$ cat config.mk
export PLATFORM = asap7
export DESIGN_NAME = vga_pixel_fetch
export DESIGN_NICKNAME = d
export VERILOG_FILES = /design/src/rtl/vga_pkg.sv /design/src/rtl/vga_delay_line.sv /design/src/rtl/vga_pixel_fetch.sv
export SDC_FILE = /design/constraint.sdc
export NUM_CORES = 1
export LEC_CHECK = 0
export ABC_AREA = 1
export BUFFER_PORTS_ARGS = -buffer_cell BUFx2_ASAP7_75t_R
export CORE_AREA = 2 2 10.8 11
export CORNER = BC
export CTS_CLUSTER_DIAMETER = 50
export DETAILED_ROUTE_END_ITERATION = 12
export DIE_AREA = 0 0 12.8 13
export GPL_TIMING_DRIVEN = 0
export HOLD_SLACK_MARGIN = 12.0
export PLACE_DENSITY = 0.7
export SYNTH_ARGS = -nofsm -noshare
export SYNTH_HDL_FRONTEND = slang
export SYNTH_SLANG_ARGS = --single-unit
$ cat constraint.sdc
# times in ps, capacitances in fF
create_clock -name clock -period 340 [get_ports clock]
set_input_delay 34 -clock clock [delete_from_list [all_inputs] [get_ports clock]]
set_output_delay 34 -clock clock [all_outputs]
set_load 0.5 [all_outputs]
$ cat src/rtl/vga_pkg.sv
// Shared VGA timing constants and RGB332 pixel helpers.
package vga_pkg;

    localparam int unsigned H_ACTIVE = 640;
    localparam int unsigned V_ACTIVE = 480;
    localparam int unsigned H_TOTAL  = 800;
    localparam int unsigned V_TOTAL  = 525;

    typedef struct packed {
        logic [2:0] r;
        logic [2:0] g;
        logic [1:0] b;
    } rgb332_t;

    // Bit replication so that full-scale codes map to 8'hFF and zero to 8'h00.
    function automatic logic [23:0] expand332(input rgb332_t p);
        return {p.r, p.r, p.r[2:1], p.g, p.g, p.g[2:1], p.b, p.b, p.b, p.b};
    endfunction

endpackage

$ cat src/rtl/vga_delay_line.sv
// Fixed-depth synchronous shift register with a configurable reset value.
module vga_delay_line #(
    parameter int unsigned     WIDTH     = 1,
    parameter int unsigned     DEPTH     = 1,
    parameter logic [WIDTH-1:0] RESET_VAL = '0
) (
    input  logic             clk_i,
    input  logic             rst_i,
    input  logic [WIDTH-1:0] data_i,
    output logic [WIDTH-1:0] data_o
);

    logic [DEPTH-1:0][WIDTH-1:0] stage_q, stage_d;

    always_comb begin
        stage_d[0] = data_i;
        for (int i = 1; i < DEPTH; i++) begin
            stage_d[i] = stage_q[i-1];
        end
    end

    always_ff @(posedge clk_i) begin
        if (rst_i) begin
            stage_q <= {DEPTH{RESET_VAL}};
        end else begin
            stage_q <= stage_d;
        end
    end

    assign data_o = stage_q[DEPTH-1];

endmodule

$ cat src/rtl/vga_pixel_fetch.sv
// Framebuffer fetch stage: address generation, double-buffer swap control,
// RGB332 expansion and sync alignment with the fetched colour.
module vga_pixel_fetch
    import vga_pkg::*;
#(
    parameter int unsigned SCALE_SHIFT = 2,
    parameter int unsigned FB_W        = 160,
    parameter int unsigned FB_H        = 120,
    parameter int unsigned ADDR_W      = 16,
    parameter int unsigned MEM_LAT     = 2
) (
    input  logic              clock,
    input  logic              reset,
    input  logic [9:0]        pixelX,
    input  logic [9:0]        pixelY,
    input  logic              video_on,
    input  logic              hsync_in,
    input  logic              vsync_in,
    output logic [ADDR_W-1:0] mem_addr,
    input  logic [7:0]        mem_rdata,
    input  logic              swap_req,
    output logic              swap_ack,
    output logic              front_buf,
    output logic              hsync,
    output logic              vsync,
    output logic [7:0]        red,
    output logic [7:0]        green,
    output logic [7:0]        blue
);

    localparam int unsigned        LAT      = MEM_LAT + 2;
    localparam logic [ADDR_W-1:0] BUF_BASE = ADDR_W'(FB_W * FB_H);

    logic [ADDR_W-1:0] addr_q, addr_d;
    logic              front_q, front_d;
    logic              pending_q, pending_d;
    logic [23:0]       rgb_q, rgb_d;
    logic              vblank_start, do_swap, video_dly;

    assign vblank_start = (pixelX == 10'd0) && (pixelY == 10'(V_ACTIVE));
    assign do_swap      = vblank_start && (pending_q || swap_req);

    always_comb begin
        addr_d    = addr_q;
        front_d   = front_q;
        pending_d = pending_q;
        rgb_d     = expand332(rgb332_t'(mem_rdata));

        if (video_on) begin
            addr_d = (front_q ? BUF_BASE : '0)
                   + ADDR_W'(pixelY >> SCALE_SHIFT) * ADDR_W'(FB_W)
                   + ADDR_W'(pixelX >> SCALE_SHIFT);
        end

        // A request landing on the vblank-start cycle is folded into this swap.
        if (do_swap) begin
            front_d   = ~front_q;
            pending_d = 1'b0;
        end else if (swap_req) begin
            pending_d = 1'b1;
        end
    end

    always_ff @(posedge clock) begin
        if (reset) begin
            addr_q    <= '0;
            front_q   <= 1'b0;
            pending_q <= 1'b0;
            rgb_q     <= '0;
        end else begin
            addr_q    <= addr_d;
            front_q   <= front_d;
            pending_q <= pending_d;
            rgb_q     <= rgb_d;
        end
    end

    // Syncs reset to inactive (high); video_on resets low so outputs stay blank
    // until the pipeline has refilled after reset.
    vga_delay_line #(
        .WIDTH     (3),
        .DEPTH     (LAT),
        .RESET_VAL (3'b011)
    ) u_sync_dly (
        .clk_i  (clock),
        .rst_i  (reset),
        .data_i ({video_on, hsync_in, vsync_in}),
        .data_o ({video_dly, hsync, vsync})
    );

    assign mem_addr  = addr_q;
    assign front_buf = front_q;
    assign swap_ack  = do_swap && !reset;

    assign {red, green, blue} = video_dly ? rgb_q : 24'd0;

endmodule

$ cat asap7_excerpts/config.mk
# From asap7/config.mk (excerpt)
# A value set with ?= is a default, which the design's own settings replace.
export DONT_USE_CELLS          = *x1p*_ASAP7* *xp*_ASAP7*
export DONT_USE_CELLS          += SDF* ICG*
export IO_PLACER_H             ?= M4
export IO_PLACER_V             ?= M5
export MIN_ROUTING_LAYER       ?= M2
export MIN_CLK_ROUTING_LAYER   ?= M4
export MAX_ROUTING_LAYER       ?= M7
$ cat asap7_excerpts/tech.lef
# From asap7/lef/asap7_tech_1x_201209.lef (excerpt)
LAYER M2
  TYPE ROUTING ;
  DIRECTION HORIZONTAL ;
  WIDTH 0.018 ;
  PITCH 0.045 0.036 ;
END M2
LAYER M3
  TYPE ROUTING ;
  DIRECTION VERTICAL ;
  PITCH 0.036 ;
  WIDTH 0.018 ;
END M3
LAYER M4
  TYPE ROUTING ;
  DIRECTION HORIZONTAL ;
  PITCH 0.048 ;
  WIDTH 0.024 ;
END M4
LAYER M5
  TYPE ROUTING ;
  DIRECTION VERTICAL ;
  PITCH 0.048 ;
  WIDTH 0.024 ;
END M5
LAYER M6
  TYPE ROUTING ;
  DIRECTION HORIZONTAL ;
  PITCH 0.064 ;
  WIDTH 0.032 ;
END M6
LAYER M7
  TYPE ROUTING ;
  DIRECTION VERTICAL ;
  PITCH 0.064 ;
  WIDTH 0.032 ;
  TYPE ROUTING ;
  DIRECTION VERTICAL ;
END M7
# From asap7/lef/asap7sc7p5t_28_R_1x_220121a.lef (excerpt)
SITE asap7sc7p5t
  CLASS CORE ;
  SIZE 0.054 BY 0.270 ;
END asap7sc7p5t
$ cat asap7_excerpts/setRC.tcl
# From asap7/setRC.tcl (excerpt)
# Resistance in kohm and capacitance in fF, per um of wire. Final timing uses extracted values instead.
set_layer_rc -layer M2 -resistance 4.62311E-02 -capacitance 1.84542E-01
set_layer_rc -layer M3 -resistance 3.63251E-02 -capacitance 1.53955E-01
set_layer_rc -layer M4 -resistance 2.03083E-02 -capacitance 1.89434E-01
set_layer_rc -layer M5 -resistance 1.93005E-02 -capacitance 1.71593E-01
set_layer_rc -layer M6 -resistance 1.18619E-02 -capacitance 1.76146E-01
set_layer_rc -layer M7 -resistance 1.25311E-02 -capacitance 1.47030E-01
set_wire_rc -signal -resistance 3.23151E-02 -capacitance 1.73323E-01
set_wire_rc -clock -resistance 5.13971E-02 -capacitance 1.44549E-01
$ cat asap7_excerpts/cells.lib
/* An excerpt, not the whole library; the values are those that the flow read. It holds, for a
   selection of cell families, the type with the most instances after synthesis of run 1. It also
   covers part of the worst setup path after layout of run 1. Delay tables are given for some arcs
   of that path, cut to the rows and columns near its slews and loads. Where several tables fit an
   arc's edges, the slowest sets its delay; tables that set no delay on this path are left out. All
   files have the units and conditions of the first. Everything else is left out. */
/* asap7/lib/NLDM/asap7sc7p5t_AO_RVT_FF_nldm_211120.lib.gz */
library (asap7sc7p5t_AO_RVT_FF_nldm_211120) {
  delay_model : table_lookup;
  capacitive_load_unit (1,ff);
  leakage_power_unit : "1pW";
  time_unit : "1ps";
  voltage_unit : "1V";
  input_threshold_pct_fall : 50;
  input_threshold_pct_rise : 50;
  nom_temperature : 0;
  nom_voltage : 0.77;
  output_threshold_pct_fall : 50;
  output_threshold_pct_rise : 50;
  slew_lower_threshold_pct_fall : 10;
  slew_lower_threshold_pct_rise : 10;
  slew_upper_threshold_pct_fall : 90;
  slew_upper_threshold_pct_rise : 90;
  operating_conditions (PVT_0P77V_0C) {
    process : 1;
    temperature : 0;
    voltage : 0.77;
  }
  lu_table_template (delay_template_7x7_x1) {
    variable_1 : input_net_transition;
    variable_2 : total_output_net_capacitance;
  }
  cell (AOI21x1_ASAP7_75t_R) {
    area : 0.11664;
    pin (Y) {
      direction : output;
      function : "(!A1 * !B) + (!A2 * !B)";
      timing () {
        related_pin : "A2";
        timing_sense : negative_unate;
        timing_type : combinational;
        cell_rise (delay_template_7x7_x1) {
          index_1 ("10, 20, 40");
          index_2 ("0.36, 0.72");
          values ( \
            "7.76555, 8.77546", \
            "9.39493, 10.5845", \
            "11.7534, 13.1869" \
          );
        }
      }
    }
    pin (A1) {
      direction : input;
      capacitance : 1.23979;
      rise_capacitance : 1.22328;
      fall_capacitance : 1.23979;
    }
    pin (A2) {
      direction : input;
      capacitance : 1.08977;
      rise_capacitance : 1.08884;
      fall_capacitance : 1.08977;
    }
    pin (B) {
      direction : input;
      capacitance : 1.24162;
      rise_capacitance : 1.24162;
      fall_capacitance : 1.23913;
    }
  }
}
/* asap7/lib/NLDM/asap7sc7p5t_INVBUF_RVT_FF_nldm_220122.lib.gz */
library (asap7sc7p5t_INVBUF_RVT_FF_nldm_211120) {
  lu_table_template (delay_template_7x7_x1) {
    variable_1 : input_net_transition;
    variable_2 : total_output_net_capacitance;
  }
  cell (BUFx2_ASAP7_75t_R) {
    area : 0.0729;
    leakage_power () {
      value : 86.9786;
    }
    pin (Y) {
      direction : output;
      function : "A";
    }
    pin (A) {
      direction : input;
      capacitance : 0.577042;
      rise_capacitance : 0.577042;
      fall_capacitance : 0.576706;
    }
  }
  cell (INVx1_ASAP7_75t_R) {
    area : 0.04374;
    leakage_power () {
      value : 32.6162;
    }
    pin (Y) {
      direction : output;
      function : "!A";
    }
    pin (A) {
      direction : input;
      capacitance : 0.683716;
      rise_capacitance : 0.683678;
      fall_capacitance : 0.683716;
    }
  }
  cell (INVx2_ASAP7_75t_R) {
    area : 0.05832;
    pin (Y) {
      direction : output;
      function : "!A";
      timing () {
        related_pin : "A";
        timing_sense : negative_unate;
        timing_type : combinational;
        cell_rise (delay_template_7x7_x1) {
          index_1 ("20, 40");
          index_2 ("1.44, 2.88");
          values ( \
            "8.25895, 11.2629", \
            "10.978, 14.9511" \
          );
        }
      }
    }
    pin (A) {
      direction : input;
      capacitance : 1.32045;
      rise_capacitance : 1.31949;
      fall_capacitance : 1.32045;
    }
  }
}
/* asap7/lib/NLDM/asap7sc7p5t_OA_RVT_FF_nldm_211120.lib.gz */
library (asap7sc7p5t_OA_RVT_FF_nldm_211120) {
  lu_table_template (delay_template_7x7_x1) {
    variable_1 : input_net_transition;
    variable_2 : total_output_net_capacitance;
  }
  cell (OAI22x1_ASAP7_75t_R) {
    area : 0.1458;
    pin (Y) {
      direction : output;
      function : "(!A1 * !A2) + (!B1 * !B2)";
      timing () {
        related_pin : "A2";
        timing_sense : negative_unate;
        timing_type : combinational;
        when : "(!A1 * B1 * !B2)";
        cell_rise (delay_template_7x7_x1) {
          index_1 ("10, 20");
          index_2 ("1.44, 2.88");
          values ( \
            "10.8412, 14.685", \
            "13.6362, 17.8157" \
          );
        }
      }
    }
    pin (A1) {
      direction : input;
      capacitance : 1.19764;
      rise_capacitance : 1.18129;
      fall_capacitance : 1.19764;
    }
    pin (A2) {
      direction : input;
      capacitance : 1.33519;
      rise_capacitance : 1.33519;
      fall_capacitance : 1.33423;
    }
    pin (B1) {
      direction : input;
      capacitance : 1.10439;
      rise_capacitance : 1.10301;
      fall_capacitance : 1.10439;
    }
    pin (B2) {
      direction : input;
      capacitance : 1.24926;
      rise_capacitance : 1.24926;
      fall_capacitance : 1.23281;
    }
  }
}
/* asap7/lib/NLDM/asap7sc7p5t_SIMPLE_RVT_FF_nldm_211120.lib.gz */
library (asap7sc7p5t_SIMPLE_RVT_FF_nldm_250407) {
  lu_table_template (delay_template_7x7) {
    variable_1 : input_net_transition;
    variable_2 : total_output_net_capacitance;
  }
  cell (NAND2x1_ASAP7_75t_R) {
    area : 0.08748;
    pin (Y) {
      direction : output;
      function : "(!A) + (!B)";
      timing () {
        related_pin : "B";
        timing_sense : negative_unate;
        timing_type : combinational;
        cell_rise (delay_template_7x7) {
          index_1 ("20, 40, 80");
          index_2 ("1.44, 2.88, 5.76");
          values ( \
            "12.84, 17.2648, 25.0184", \
            "16.99, 22.7989, 31.8865", \
            "23.0692, 30.6842, 42.7136" \
          );
        }
      }
    }
    pin (A) {
      direction : input;
      capacitance : 1.07898;
      rise_capacitance : 1.07898;
      fall_capacitance : 1.04531;
    }
    pin (B) {
      direction : input;
      capacitance : 1.08055;
      rise_capacitance : 1.07894;
      fall_capacitance : 1.08055;
    }
  }
  cell (NOR2x1_ASAP7_75t_R) {
    area : 0.08748;
    cell_leakage_power : 45.8729;
    leakage_power () {
      value : 45.8729;
    }
    pin (Y) {
      direction : output;
      function : "(!A * !B)";
    }
    pin (A) {
      direction : input;
      capacitance : 1.08944;
      rise_capacitance : 1.05275;
      fall_capacitance : 1.08944;
    }
    pin (B) {
      direction : input;
      capacitance : 1.10419;
      rise_capacitance : 1.10419;
      fall_capacitance : 1.10223;
    }
  }
}
/* asap7/lib/NLDM/asap7sc7p5t_SEQ_RVT_FF_nldm_220123.lib */
library (asap7sc7p5t_SEQ_RVT_FF_nldm_220123) {
  cell (DFFHQNx1_ASAP7_75t_R) {
    area : 0.2916;
    leakage_power () {
      value : 150.698;
    }
    pin (QN) {
      direction : output;
      function : "IQN";
    }
    pin (CLK) {
      direction : input;
      capacitance : 0.52201;
      rise_capacitance : 0.517449;
      fall_capacitance : 0.52201;
    }
    pin (D) {
      direction : input;
      capacitance : 0.62135;
      rise_capacitance : 0.62135;
      fall_capacitance : 0.619256;
    }
    ff (IQN,IQNN) {
      clocked_on : "CLK";
      next_state : "!D";
    }
  }
}
# [Word-level counts from Yosys, hierarchy flattened]
# Cells that the tools add are included.
[totals] elab_cells=22 in_bits=34 output_inout_bits=44 reg_bits=54
[op_classes] eq_ne=1 n_bitwise=1 n_addsub=2 n_reduce_logical=7 n_mux=2 multipliers=1
[ops] op="24-bit two-way mux" n=1
[ops] op="15-bit by 16-bit adder with 16-bit output" n=1
[ops] op="16-bit by 8-bit adder with 16-bit output" n=1
[ops] op="15-bit two-way mux" n=1
[ops] op="8-bit by 3-bit multiplier with 11-bit output, second input constant" n=1
[ops] op="10-bit by 9-bit == test with 1-bit output, second input constant" n=1
[ops] op="10-bit zero test" n=1
[ops] op="1-bit logical AND" n=3
[ops] op="2-bit OR reduction" n=1
[ops] op="1-bit zero test" n=1
[ops] op="1-bit logical OR" n=1
[ops] op="1-bit NOT" n=1

# [Depth between registers and ports, before layout]
# Gate-level depths: netlist of run 1.
[depth] depth_word=4 mapped_depth=14 ltp_nobuf=13

# [By module]
# Synthesis of run 1 repeated with hierarchy kept, for this count alone.
[unflattened] cells_unflattened=282 hier_area_um2=34.307
[by_module_without_submodules] mod="vga_pixel_fetch" area_per_inst_um2=29.175 instances=1 cells_per_inst=250 seq_area_each_um2=7.582
[by_module_without_submodules] mod="vga_delay_line" area_per_inst_um2=5.132 instances=1 cells_per_inst=32 seq_area_each_um2=3.499

# [Least setup slack after synthesis of run 1]
# Ideal clock, no wire load.
[synth_path] path_type="input to register" start="input pixelY[2]" end="register addr_q[14], in the netlist mem_addr[14]" t_arrival_ps=289.2 required_time_ps=324.6 slack_ps=35.4 cell_stages=14 cell_sequence="BUFx2 NAND2x1 INVx1 FAx1 AO21x1 OAI22x1 AO21x1 OA211x2 FAx1 AOI21x1 OAI21x1 INVx2 AOI21x1 AOI21x1"
[synth_via] elab_chain_cells=3
[synth_rtl] item="from (decl)" line="vga_pixel_fetch.sv:15" source="input logic [9:0] pixelY,"
[synth_rtl] item="8-bit by 3-bit multiplier with 11-bit output" line="vga_pixel_fetch.sv:51" source="+ ADDR_W'(pixelY >> SCALE_SHIFT) * ADDR_W'(FB_W)"
[synth_rtl] item="15-bit by 16-bit adder with 16-bit output" line="vga_pixel_fetch.sv:51"
[synth_rtl] item="16-bit by 8-bit adder with 16-bit output" line="vga_pixel_fetch.sv:52" source="+ ADDR_W'(pixelX >> SCALE_SHIFT);"
[synth_rtl] item="to (signal assigned)" line="vga_pixel_fetch.sv:71" source="addr_q <= addr_d;"
[synth_rtl] item="to (decl)" line="vga_pixel_fetch.sv:34" source="logic [ADDR_W-1:0] addr_q, addr_d;"
# Every way passes these cells.
# A chain may end at the register's enable or synchronous reset.

# [Final worst setup path of run 1]
# Ends and elaborated chain as after synthesis.

# [The excerpt's cells in the synthesized netlist of run 1]
[synth_cells_by_type] lib_cell="DFFHQNx1" n=38 total_area_um2=11.081
[synth_cells_by_type] lib_cell="INVx1" n=35 total_area_um2=1.531
[synth_cells_by_type] lib_cell="NOR2x1" n=28 total_area_um2=2.449
[synth_cells_by_type] lib_cell="BUFx2" n=24 total_area_um2=1.750
[synth_cells_by_type] lib_cell="NAND2x1" n=21 total_area_um2=1.837
[synth_cells_by_type] lib_cell="AOI21x1" n=15 total_area_um2=1.750
[synth_cells_by_type] lib_cell="INVx2" n=3 total_area_um2=0.175
[synth_cells_by_type] lib_cell="OAI22x1" n=1 total_area_um2=0.146
[synth_cells_by_type] lib_cell="other types (22)" n=102 total_area_um2=12.728
[synth_cells_by_type] lib_cell="all cells" n=267 total_area_um2=33.447

# [Slew, load and delay along the final worst setup path of run 1]
# Extracted parasitics: loads include the wires, and delays are computed at the effective capacitance, not at the whole load.
[layout_path_start] path_type="input to register" port_arrival_ps=34.0
[layout_arcs] lib_cell="BUFx2" arc="A to Y" edge_in_out="fall to fall" wire_delay_in_ps=0.1 input_transition_ps=0.2 load_cap_fF=6.63 arc_delay_ps=18.6
[layout_arcs] lib_cell="NAND2x1" arc="B to Y" edge_in_out="fall to rise" wire_delay_in_ps=0.5 input_transition_ps=20.5 load_cap_fF=2.03 arc_delay_ps=14.7
[layout_arcs] lib_cell="INVx1" arc="A to Y" edge_in_out="rise to fall" wire_delay_in_ps=0.1 input_transition_ps=18.6 load_cap_fF=1.68 arc_delay_ps=10.5
[layout_arcs] lib_cell="FAx1" arc="CI to SN" edge_in_out="fall to fall" wire_delay_in_ps=0.1 input_transition_ps=13.0 load_cap_fF=3.30 arc_delay_ps=60.4
[layout_arcs] lib_cell="AO21x1" arc="A2 to Y" edge_in_out="fall to fall" wire_delay_in_ps=0.3 input_transition_ps=68.3 load_cap_fF=1.40 arc_delay_ps=27.1
[layout_arcs] lib_cell="OAI22x1" arc="A2 to Y" edge_in_out="fall to rise" wire_delay_in_ps=0.1 input_transition_ps=11.7 load_cap_fF=2.41 arc_delay_ps=13.9
[layout_arcs] lib_cell="AO21x1" arc="B to Y" edge_in_out="rise to rise" wire_delay_in_ps=0.2 input_transition_ps=35.6 load_cap_fF=0.49 arc_delay_ps=15.5
[layout_arcs] lib_cell="OA211x2" arc="B to Y" edge_in_out="rise to rise" wire_delay_in_ps=0.0 input_transition_ps=7.5 load_cap_fF=1.71 arc_delay_ps=21.0
[layout_arcs] lib_cell="FAx1" arc="CI to CON" edge_in_out="rise to fall" wire_delay_in_ps=0.1 input_transition_ps=12.1 load_cap_fF=2.42 arc_delay_ps=20.2
[layout_arcs] lib_cell="AOI21x1" arc="B to Y" edge_in_out="fall to rise" wire_delay_in_ps=0.1 input_transition_ps=39.4 load_cap_fF=2.57 arc_delay_ps=21.7
[layout_arcs] lib_cell="OAI21x1" arc="B to Y" edge_in_out="rise to fall" wire_delay_in_ps=0.2 input_transition_ps=27.0 load_cap_fF=2.91 arc_delay_ps=16.7
[layout_arcs] lib_cell="INVx2" arc="A to Y" edge_in_out="fall to rise" wire_delay_in_ps=0.2 input_transition_ps=21.3 load_cap_fF=2.38 arc_delay_ps=10.4
[layout_arcs] lib_cell="AOI21x1" arc="A1 to Y" edge_in_out="rise to fall" wire_delay_in_ps=0.1 input_transition_ps=12.6 load_cap_fF=1.18 arc_delay_ps=9.2
[layout_arcs] lib_cell="AOI21x1" arc="A2 to Y" edge_in_out="fall to rise" wire_delay_in_ps=0.1 input_transition_ps=13.5 load_cap_fF=0.71 arc_delay_ps=9.4
[layout_path_end] t_arrival_ps=305.4 required_time_ps=368.6 slack_ps=63.2

==> results of run 1 <==
-- worst max-delay path: stages --
cell and delay (ps):
BUFx2 19, NAND2x1 15, INVx1 10, FAx1 60
AO21x1 27, OAI22x1 14, AO21x1 15, OA211x2 21
FAx1 20, AOI21x1 22, OAI21x1 17, INVx2 10
AOI21x1 9, AOI21x1 9
-- layout make-up --
class	instances	area, um^2	share of cell area, %
repair buffers	91	6.63	15.5
well taps	64	1.87	4.36
flip-flops and latches	38	11.1	25.9
inverters	38	1.71	3.99
multi-input cells	166	18.8	43.9
clock buffers	7	0.831	1.94
plain buffers	25	1.90	4.43
-- registers in the layout, summed over array words and instances, names as in the netlist --
| name | flops |
|---|---|
| mem_addr | 16 |
| u_sync_dly.stage_d | 9 |
| rgb_q | 8 |
| u_sync_dly.data_o | 3 |
| front_buf | 1 |
| pending_q | 1 |
-- logic make-up (layout without fill, tap and decap cells) --
family                     Yosys count  in the layout  share of synthesized area, %
buffers and inverters               63            161                          10.8
adders and majority gates            6              6                          3.66
and+or+nand+nor                     85             85                          25.2
DFF                                 38             38                          33.1
xor gates and xnor gates            20             20                          9.72
AOI/OAI and AO/OA                   55             55                          17.5
-- through the flow --
stage,instances,total power [mW],area [um^2],utilization (%)
2_1_floorplan,267,0.289,33.4,-
3_3_place_gp,406,0.317,40.8,54.0
3_5_place_dp,406,0.318,40.8,54.0
4_1_cts,429,0.431,42.8,56.6
5_1_grt,429,0.441,42.8,56.6
6_report,429,0.428,42.8,56.6
-- power by group through the flow --
stage / clock, mW / combinational [mW] / sequential (mW)
2_1_floorplan: 0 / 0.100 / 0.189
3_3_place_gp: 0 / 0.128 / 0.189
3_5_place_dp: 0 / 0.129 / 0.189
4_1_cts: 0.115 / 0.133 / 0.183
5_1_grt: 0.119 / 0.138 / 0.183
6_report: 0.113 / 0.132 / 0.183
-- how the worst min path moves through the flow --
| stage | start | end | depth (start not counted) |
|---|---|---|---|
| after floorplan | u_sync_dly.stage_d[9] | u_sync_dly.data_o[0] | 1 |
| after CTS | swap_req | pending_q | 3 |
| after global routing | mem_rdata[1] | rgb_q[7] | 3 |
| after detailed placement | u_sync_dly.stage_d[7] | u_sync_dly.stage_d[10] | 1 |
| after global placement | u_sync_dly.stage_d[9] | u_sync_dly.data_o[0] | 1 |
| final | swap_req | pending_q | 3 |
-- cell usage in the layout (no fill, tap or decap) --
master    Yosys  layout
NAND2x1      21      21
XOR2x2       12      12
AO21x1       10      10
OA211x2       1       1
OR4x1         6       6
OAI21x1       7       7
AOI21x1      15      15
NOR2x1       28      28
OA21x2       21      21
OAI22x1       1       1
NAND2x2       2       2
XNOR2x1       1       1
INVx1        35      35
OR3x1         1       1
AND2x2       12      12
AND3x4        1       1
BUFx12        0       2
AND5x1        1       1
OR5x1         2       2
FAx1          6       6
OR2x2         2       2
INVx2         3       3
DFFHQNx1     38      38
XOR2x1        2       2
NOR3x1        3       3
NOR2x2        3       3
AND2x4        1       1
BUFx2        24     120
BUFx6f        1       1
NAND3x1       2       2
XNOR2x2       5       5
-- cells in the mapped netlist, types with 2 or more instances --
cell       n  area, um^2
AO21x1    10       0.875
OAI21x1    7       0.816
OA21x2    21        2.14
BUFx2     24        1.75
XNOR2x2    5       0.802
OR4x1      6       0.612
DFFHQNx1  38        11.1
NAND3x1    2       0.321
XOR2x2    12        1.92
OR5x1      2       0.233
FAx1       6        1.22
NOR3x1     3       0.481
AND2x2    12        1.05
XOR2x1     2       0.350
OR2x2      2       0.175
INVx2      3       0.175
AOI21x1   15        1.75
NAND2x2    2       0.292
INVx1     35        1.53
NOR2x2     3       0.437
NOR2x1    28        2.45
NAND2x1   21        1.84
-- what timing repair did --
| item | 4_1_cts | 5_1_grt |
|---|---|---|
| hold endpoints to repair | 16 | 0 |
| endpoints found under the setup margin | 0 | 0 |
| hold buffers | 16 | 0 |
-- routing by layer --
layer  wire, um  vias to the layer above
M7            0                        -
M4           88                       33
M6            0                        0
M5           35                        0
M1            -                     1002
M2          259                     1191
M3          293                      108
==> impl_results.md, run 1 <==
- Post-route minimum period: 277 ps
- Setup crit end: mem_addr[14]
- Syn nets: 307
- Synth warn: 1
- Hold Slack: 15.7 ps
- Worst-path clk slew: 24 ps
- DP HPWL: 587 um
- Share of cells above drive strength 1: 51.0%
- Internal: 0.305 mW
- Crit path max fanout: 6
- First-pass GRT wire length: 1.11 mm
- Async SR Flop Fraction: 0%
- GRT Max-Usage Layer: M2
- RR Startpoint: front_buf
- Largest net degree at the start of global routing: 12
- R2r worst-path depth: 10
- Core Area: 75.6 um^2
- Post-CTS sizing: 0
- Die span in x: 12.8 um
- 1st-pass router iterations: 3
- Worst EP required: 369 ps
- Final Setup Violations: 0
- Layout fillers: 460
- CP Capture Type: flip-flop
- Clock buffer depth: 2
- Cell Pwr Density: 9990 nW/um^2
- Gate power share: 30.8%
- DR WL/cell: 1.58 um
- Clk Latency, worst-skew pair: 38 ps
- Tot GR Track Use: 5.11%
- Status: completed
- Detailed Route Iter0 Violations: 25
- Die area: 166 um^2
- Nets: 405
- Post-Syn Area: 33.4 um^2
- Switching pwr: 0.122 mW
- Reg2reg setup slack: 110 ps
- HP Class: in -> reg
- Antenna cells: 0
- TritonCTS clock tree: done
- GR Util M2: 10.8%
- Fraction of the yosys area taken by sequential cells: 33.1%
- Root Buffer: BUFx2
- Reg power frac: 42.7%
- Post-route ant nets: 0
- Worst slack at placement: 16.5 ps
- Critical Path Start: pixelY[2]
- Switching Fraction: 28.6%
- Vias in the first global route: 2340
- GR Util M3: 9.49%
- RSZ-0062 raised after global routing: no
- Data arrival, critical path: 305 ps
- F_max: 3610 MHz
- Ports: 78
- Initial core utilization: 44.3%
- Synth unique cells: 30
- Count of max-cap constraint violations: 0
- Final hold viol count: 0
- Startpoint types: primary input
- Routed WL: 677 um
- Final Cycle Share: 81.4%
- DRC: 0
- Number of post-CTS setup repair buffers: 0
- Worst vdd ir: 2.42 mV
- Depth of the CTS H-tree: 2
- Top FF cell, synth: DFFHQNx1
- Clock skew: 3.04 ps
- GPL Wtd Cong: 0.512
- Total CTS buffers: 5
- Static Leak: 26.9 nW
- Global Route M4 Usage: 2.88%
- Syn avg cell area: 0.125 um^2
- Worst R2R End: mem_addr[14]
- Port bufs: 75
- Clock Sinks: 38
- Via count: 2334
- Final Slew Violations: 0
- WS Path Type: in -> reg
- Worst Tran Pin Value: 84.0 ps
- Clock share of power: 26.4%
- Setup slack after layout: 63.2 ps
- Num rows: 32
- Die Height: 13 um
- Max_slew headroom: 73.8%
- DR vias/cell: 5.44
- P&R area growth vs syn: 27.9%
- #FFs+latches synth: 38
- Grt ovf: 0
- Setup TNS: 0 ps
- Post-Syn Instances: 267
Note: power is estimated with default switching activity, not from simulation.
==> inputs of run 2 (changes only) <==
--- a/config.mk
+++ b/config.mk
@@ -5,16 +5,16 @@
 export SDC_FILE = /design/constraint.sdc
 export NUM_CORES = 1
 export LEC_CHECK = 0
-export ABC_AREA = 1
+export ABC_AREA = 0
 export BUFFER_PORTS_ARGS = -buffer_cell BUFx2_ASAP7_75t_R
-export CORE_AREA = 2 2 10.8 11
+export CORE_AREA = 2 2 10.6 10.8
 export CORNER = BC
 export CTS_CLUSTER_DIAMETER = 50
 export DETAILED_ROUTE_END_ITERATION = 12
-export DIE_AREA = 0 0 12.8 13
+export DIE_AREA = 0 0 12.6 12.8
 export GPL_TIMING_DRIVEN = 0
 export HOLD_SLACK_MARGIN = 12.0
-export PLACE_DENSITY = 0.7
+export PLACE_DENSITY = 0.74
 export SYNTH_ARGS = -nofsm -noshare
 export SYNTH_HDL_FRONTEND = slang
 export SYNTH_SLANG_ARGS = --single-unit
==> constraint.sdc (replaced) <==
# times in ps, capacitances in fF
create_clock -name clock -period 220 [get_ports clock]
set_input_delay 22 -clock clock [delete_from_list [all_inputs] [get_ports clock]]
set_output_delay 22 -clock clock [all_outputs]
set_load 0.5 [all_outputs]
==> run 2 against run 1 <==
  * The run now ends with setup timing unresolved
  * Flip-flop and latch count did not move
  * Power is 66% higher
  * Sequential share of layout area down 0.80 points
  * Synthesized cell count decreased by 2.2%
  * Setup slack worse by 94 ps
  * Routed wire length increased by 6.4%
  * Cell count is 3.5% higher
  * Combinational power rose by 54%
  * First-iteration DRC count rose to 3.4 times the previous value
  * Global-route usage increased by 0.30 points
  * Die area shrank 3.1%
  * Design area up 3.2%
==> impl_results.md, run 2 <==
- Setup slack after layout: -30.4 ps
- DR WL/cell: 1.62 um
- Share of cells above drive strength 1: 59.7%
- Final Setup Violations: 5
- Worst EP required: 257 ps
- Die span in x: 12.6 um
- Critical Path Max Stage Delay: 47 ps
- Synth top area share: 34.1%
- CP Cell Sequence: BUFx12f -> BUFx6f -> AND2x2 -> FAx1 -> INVx1 -> MAJx2 -> MAJx2 -> NAND2x1 -> INVx1 -> FAx1 -> OR2x2 -> OA211x2 -> OR5x1
- Final Slew Violations: 0
- Clock buffer depth: 2
- Leading area contributor after synthesis: DFFHQNx1
- Max_slew headroom: 84.0%
- Die Height: 12.8 um
- Ports: 78
- Nets: 419
- Critical Path Start: pixelY[4]
- Total CTS buffers: 5
- Largest net degree at the start of global routing: 13
- Top cells by count, synth: DFFHQNx1 (38), INVx1 (35), NAND2x1 (29)
- Post-Syn Area: 32.5 um^2
- P&R area growth vs syn: 36.0%
- TritonCTS clock tree: done
- RSZ-0062 raised after global routing: yes
- DP HPWL: 581 um
- Static Leak: 29.6 nW
- Hold Slack: 13.6 ps
- #FFs+latches synth: 38
- GPL Wtd Cong: 0.552
- WS Path Type: in -> reg
- HP Class: in -> reg
- Hold path startpoint: pixelX[3]
- Placed Area: 39.9 um^2
- Initial core utilization: 44.0%
- Num rows: 32
- CP bufs+invs: 4
- PnR Total Power: 0.708 mW
- DRC: 0
- 1st-pass router iterations: 2
- Fin area: 44.1 um^2
- Most frequent cells in the layout: BUFx2 (132), DFFHQNx1 (38), INVx1 (33)
- Synth top area cells: DFFHQNx1 (34%), NAND2x1 (7.8%), XNOR2x2 (7.4%), OA211x2 (6.8%), BUFx2 (5.4%)
- Async SR Flop Fraction: 0%
- Finished Layout Cells: 444
- Core Area: 73.7 um^2
- Syn nets: 301
- Vias in the first global route: 2365
- Worst Tran Pin Value: 51.3 ps
- Crit path max fanout: 4
- Worst-path clk slew: 27 ps
- Post-Syn Instances: 261
- Worst slack at placement: -114 ps
- Tot GR Track Use: 5.41%
- Count of max-cap constraint violations: 0
- Synth warn: 1
- Post-route ant nets: 0
- Most common library cell in the layout ignoring fill and taps: BUFx2
- Post-route minimum period: 250 ps
- Antenna cells: 0
- Top FF cell, synth: DFFHQNx1
- RR Startpoint: front_buf
- Grt ovf: 0
- Synth unique cells: 29
- Routed WL: 720 um
- Clk Latency, worst-skew pair: 38 ps
- Detailed Route Iter0 Violations: 86
- Via count: 2539
- Root Buffer: BUFx2
- F_max: 3990 MHz
- Number of flip-flops in the largest register: 16
- Placed Cells incl. Taps: 397
- Worst vdd ir: 3.89 mV
- Fraction of the yosys area taken by sequential cells: 34.1%
- Top-count cell post-synth: DFFHQNx1
- Depth of the CTS H-tree: 2
- Delay-heaviest family, CP: adder cells
- DR vias/cell: 5.72
- CP Capture Type: flip-flop
- Clock skew: 2.47 ps
- Final hold viol count: 0
- Final Cycle Share: 114%
- Status: finished, violations left
- Port bufs: 72
- Critical-path top delay cell: FAx1
- Layout fillers: 409
- Failing checks: setup timing
- First-pass GRT wire length: 1.15 mm
- Data arrival, critical path: 287 ps
- Startpoint types: primary input
- Syn avg cell area: 0.124 um^2
- Clock Sinks: 38
- Die area: 161 um^2
- Cell Pwr Density: 16000 nW/um^2
-- run 2: changes by cell type in the layout (fill, tap and decap cells not counted), sizes merged, moves of 8 or more --
cell,before,now
OA21,21,6
BUF,123,149
OA211,1,19
XNOR2,6,16
XOR2,14,4
OR3,1,9
NOR2,31,15
AOI21,15,1
-- run 2: logic make-up after synthesis --
group	synth area share, %
and+or+nand+nor	26.3
xor gates and xnor gates	9.93
buffers and inverters	12.3
AOI/OAI and AO/OA	12.4
DFF	34.1
adders and majority gates	4.99
-- run 2: final cells by class --
class / count / area, um^2 / share of cell area, %
multi-input cells: 158 / 17.5 / 39.5
clock buffers: 8 / 1.15 / 2.61
repair buffers: 111 / 8.27 / 18.7
flip-flops and latches: 38 / 11.1 / 25.1
well taps: 64 / 1.87 / 4.23
plain buffers: 30 / 2.77 / 6.27
inverters: 35 / 1.56 / 3.53
-- run 2: path summary, 6_finish.rpt --
check	cells after the start	end	slack [ps]
max	13	mem_addr[14]	-30
min	3	mem_addr[1]	14
max reg2reg	9	mem_addr[14]	-23
min reg2reg	1	u_sync_dly.data_o[1]	29
-- run 2: worst min-delay path: cells and delay by family --
family,cells,cell delay (ps)
buffers and inverters,2,23
AOI/OAI and AO/OA,1,21
-- run 2: where the power goes --
group          leakage (nW)  internal (mW)  switching, mW  total (mW)
registers              5.86          0.276        0.00798       0.284
logic                  22.8          0.118         0.0847       0.203
clock network         0.989          0.133         0.0891       0.222
-- run 2: per-stage QoR --
| stage | util, % | TNS [ps] |
|---|---|---|
| 3_5_place_dp | 54.2 | -543 |
| 3_3_place_gp | 54.2 | -509 |
| 2_1_floorplan | - | -431 |
| 5_1_grt | 59.9 | -145 |
| 6_report | 59.9 | -124 |
| 4_1_cts | 59.6 | -129 |
-- run 2: layer usage --
metal	wire, um	vias to the layer above	global-route usage [%]
M1	-	1040	-
M2	271	1304	11.5
M3	327	147	10.1
M4	67	46	1.84
M5	53	2	3.09
M6	0	0	0
M7	0	-	0
-- run 2: what timing repair did --
action                                  CTS  global route
endpoints found under the setup margin    5             5
hold buffers                             30             1
endpoints found under the hold margin    20             1
setup buffers                             7             1
resized for setup                         2             1
cloned                                    0             0
pin swaps                                10             2
==> inputs of run 3 (changes only) <==
--- a/config.mk
+++ b/config.mk
@@ -18,3 +18,4 @@
 export SYNTH_ARGS = -nofsm -noshare
 export SYNTH_HDL_FRONTEND = slang
 export SYNTH_SLANG_ARGS = --single-unit
+export TNS_END_PERCENT = 1
==> run 3 against run 2 <==
  * The run still ends with setup timing unresolved
  * Combinational power is essentially flat
  * Cell count up 1.1%
  * Clock power fell by 39%
  * Setup slack better by 3.1 ps
  * Clock skew grew 0.34 ps
  * Critical path type unchanged
  * Critical endpoint unchanged
  * Largest power group unchanged
==> impl_results.md, run 3 (synthesized netlist as in run 2, its figures left out) <==
- Detailed Route Iter0 Violations: 56
- Startpoint types: primary input
- Final hold viol count: 0
- Final Slew Violations: 0
- Core Area: 73.7 um^2
- Initial core utilization: 44.0%
- Largest net degree at the start of global routing: 14
- Clk Latency, worst-skew pair: 39 ps
- Die Height: 12.8 um
- Worst slack at placement: -112 ps
- Clock Sinks: 38
- Setup slack after layout: -27.4 ps
- Layout fillers: 415
- Post-route ant nets: 0
- Data arrival, critical path: 285 ps
- Worst Tran Pin Value: 49.8 ps
- TritonCTS clock tree: done
- Port bufs: 72
- WS Path Type: in -> reg
- Gate power share: 32.8%
- RSZ-0062 raised after global routing: yes
- Clock skew: 2.81 ps
- HP Class: in -> reg
- Clock share of power: 21.7%
- Nets: 424
- Count of max-cap constraint violations: 0
- Share of cells above drive strength 1: 60.5%
- P&R area growth vs syn: 35.4%
- Worst vdd ir: 3.05 mV
- Die span in x: 12.6 um
- Most common library cell in the layout ignoring fill and taps: BUFx2
- Max_slew headroom: 84.4%
- Grt ovf: 0
- Failing checks: setup timing
- First-pass GRT wire length: 1.14 mm
- DR WL/cell: 1.57 um
- Final Cycle Share: 112%
- Static Leak: 29.3 nW
- Cell Pwr Density: 14200 nW/um^2
- Post-route minimum period: 247 ps
- Ports: 78
- Die area: 161 um^2
- Antenna cells: 0
- Max Used Layer: M5
- Routed WL: 707 um
- Hold Slack: 14.3 ps
- 1st-pass router iterations: 3
- WL M4: 67 um
- Via count: 2459
- Worst EP required: 258 ps
- F_max: 4040 MHz
- Tot GR Track Use: 5.34%
- Num rows: 32
- Reg2reg setup slack: -19 ps
- Depth of the CTS H-tree: 2
- Vias in the first global route: 2330
- Status: finished, violations left
- Multi-input logic area: 17.5 um^2
- Internal: 0.436 mW
- Switching pwr: 0.188 mW
- DR vias/cell: 5.48
- Most frequent cells in the layout: BUFx2 (135), DFFHQNx1 (37), INVx1 (33)
- DRC: 0
- Final Setup Violations: 5
- Reg power frac: 45.4%
- Root Buffer: BUFx2
- DP HPWL: 568 um
- Worst-path clk slew: 27 ps
- CP Capture Type: flip-flop
- WL M3: 313 um
- Number of flip-flops in the largest register: 16
- FF/Latch Area: 11.1 um^2
- Setup TNS: -114 ps
- GPL Wtd Cong: 0.552
- Total CTS buffers: 5
- Crit path max fanout: 4
- Clock buffer depth: 2
- Utilization after layout: 59.6%
- Switching Fraction: 30.2%
- M2 Wirelength: 283 um
[run 3: power groups by stage]
stage	Sequential (mW)	Combinational, mW	Clock, mW
2_1_floorplan	0.293	0.144	0
3_3_place_gp	0.293	0.181	0
3_5_place_dp	0.294	0.182	0
4_1_cts	0.284	0.201	0.137
5_1_grt	0.285	0.215	0.144
6_report	0.284	0.205	0.136
[run 3: through the flow]
| stage | cell area (um^2) | power [mW] | instances |
|---|---|---|---|
| after floorplan | 32.8 | 0.437 | 261 |
| after global placement | 39.9 | 0.474 | 397 |
| after detailed placement | 39.9 | 0.476 | 397 |
| after CTS | 43.5 | 0.622 | 443 |
| after global routing | 44.0 | 0.644 | 449 |
| final | 44.0 | 0.624 | 449 |
[run 3: layout make-up]
class,instances,area share [%]
timing repair buffer,116,19.6
buffer,30,6.30
sequential,38,25.2
multi-input combinational,158,39.7
clock inverter,3,0.564
inverter,35,3.55
clock buffer,5,0.829
tap,64,4.25
[run 3: routing by layer]
metal,GRT usage [%],up-vias
M4,1.86,38
M3,10.0,114
M7,0,-
M1,-,1049
M5,2.54,0
M6,0,0
M2,11.7,1258
[run 3: path summary, 6_finish.rpt]
kind | startpoint | end | cells after the start
hold reg to reg | u_sync_dly.stage_d[7] | u_sync_dly.stage_d[10] | 1
setup / recovery | pixelY[6] | mem_addr[14] | 14
hold / removal | swap_req | pending_q | 5
setup reg to reg | front_buf | mem_addr[14] | 9
[run 3: critical path, stage by stage]
cell and delay [ps]:
BUFx12f 10, AND2x4 14, FAx1 29, BUFx3 19, INVx2 5, OA21x2 18
OA21x2 17, OA21x2 14, OA21x2 16, XNOR2x2 21, FAx1 20, OR2x2 25
OA211x2 22, OR5x1 30
[run 3: timing repair]
item	CTS	global route
resized for setup	3	1
setup buffers	8	2
pin swaps	9	3
endpoints found under the setup margin	5	5
hold endpoints to repair	20	4
hold buffers	30	4
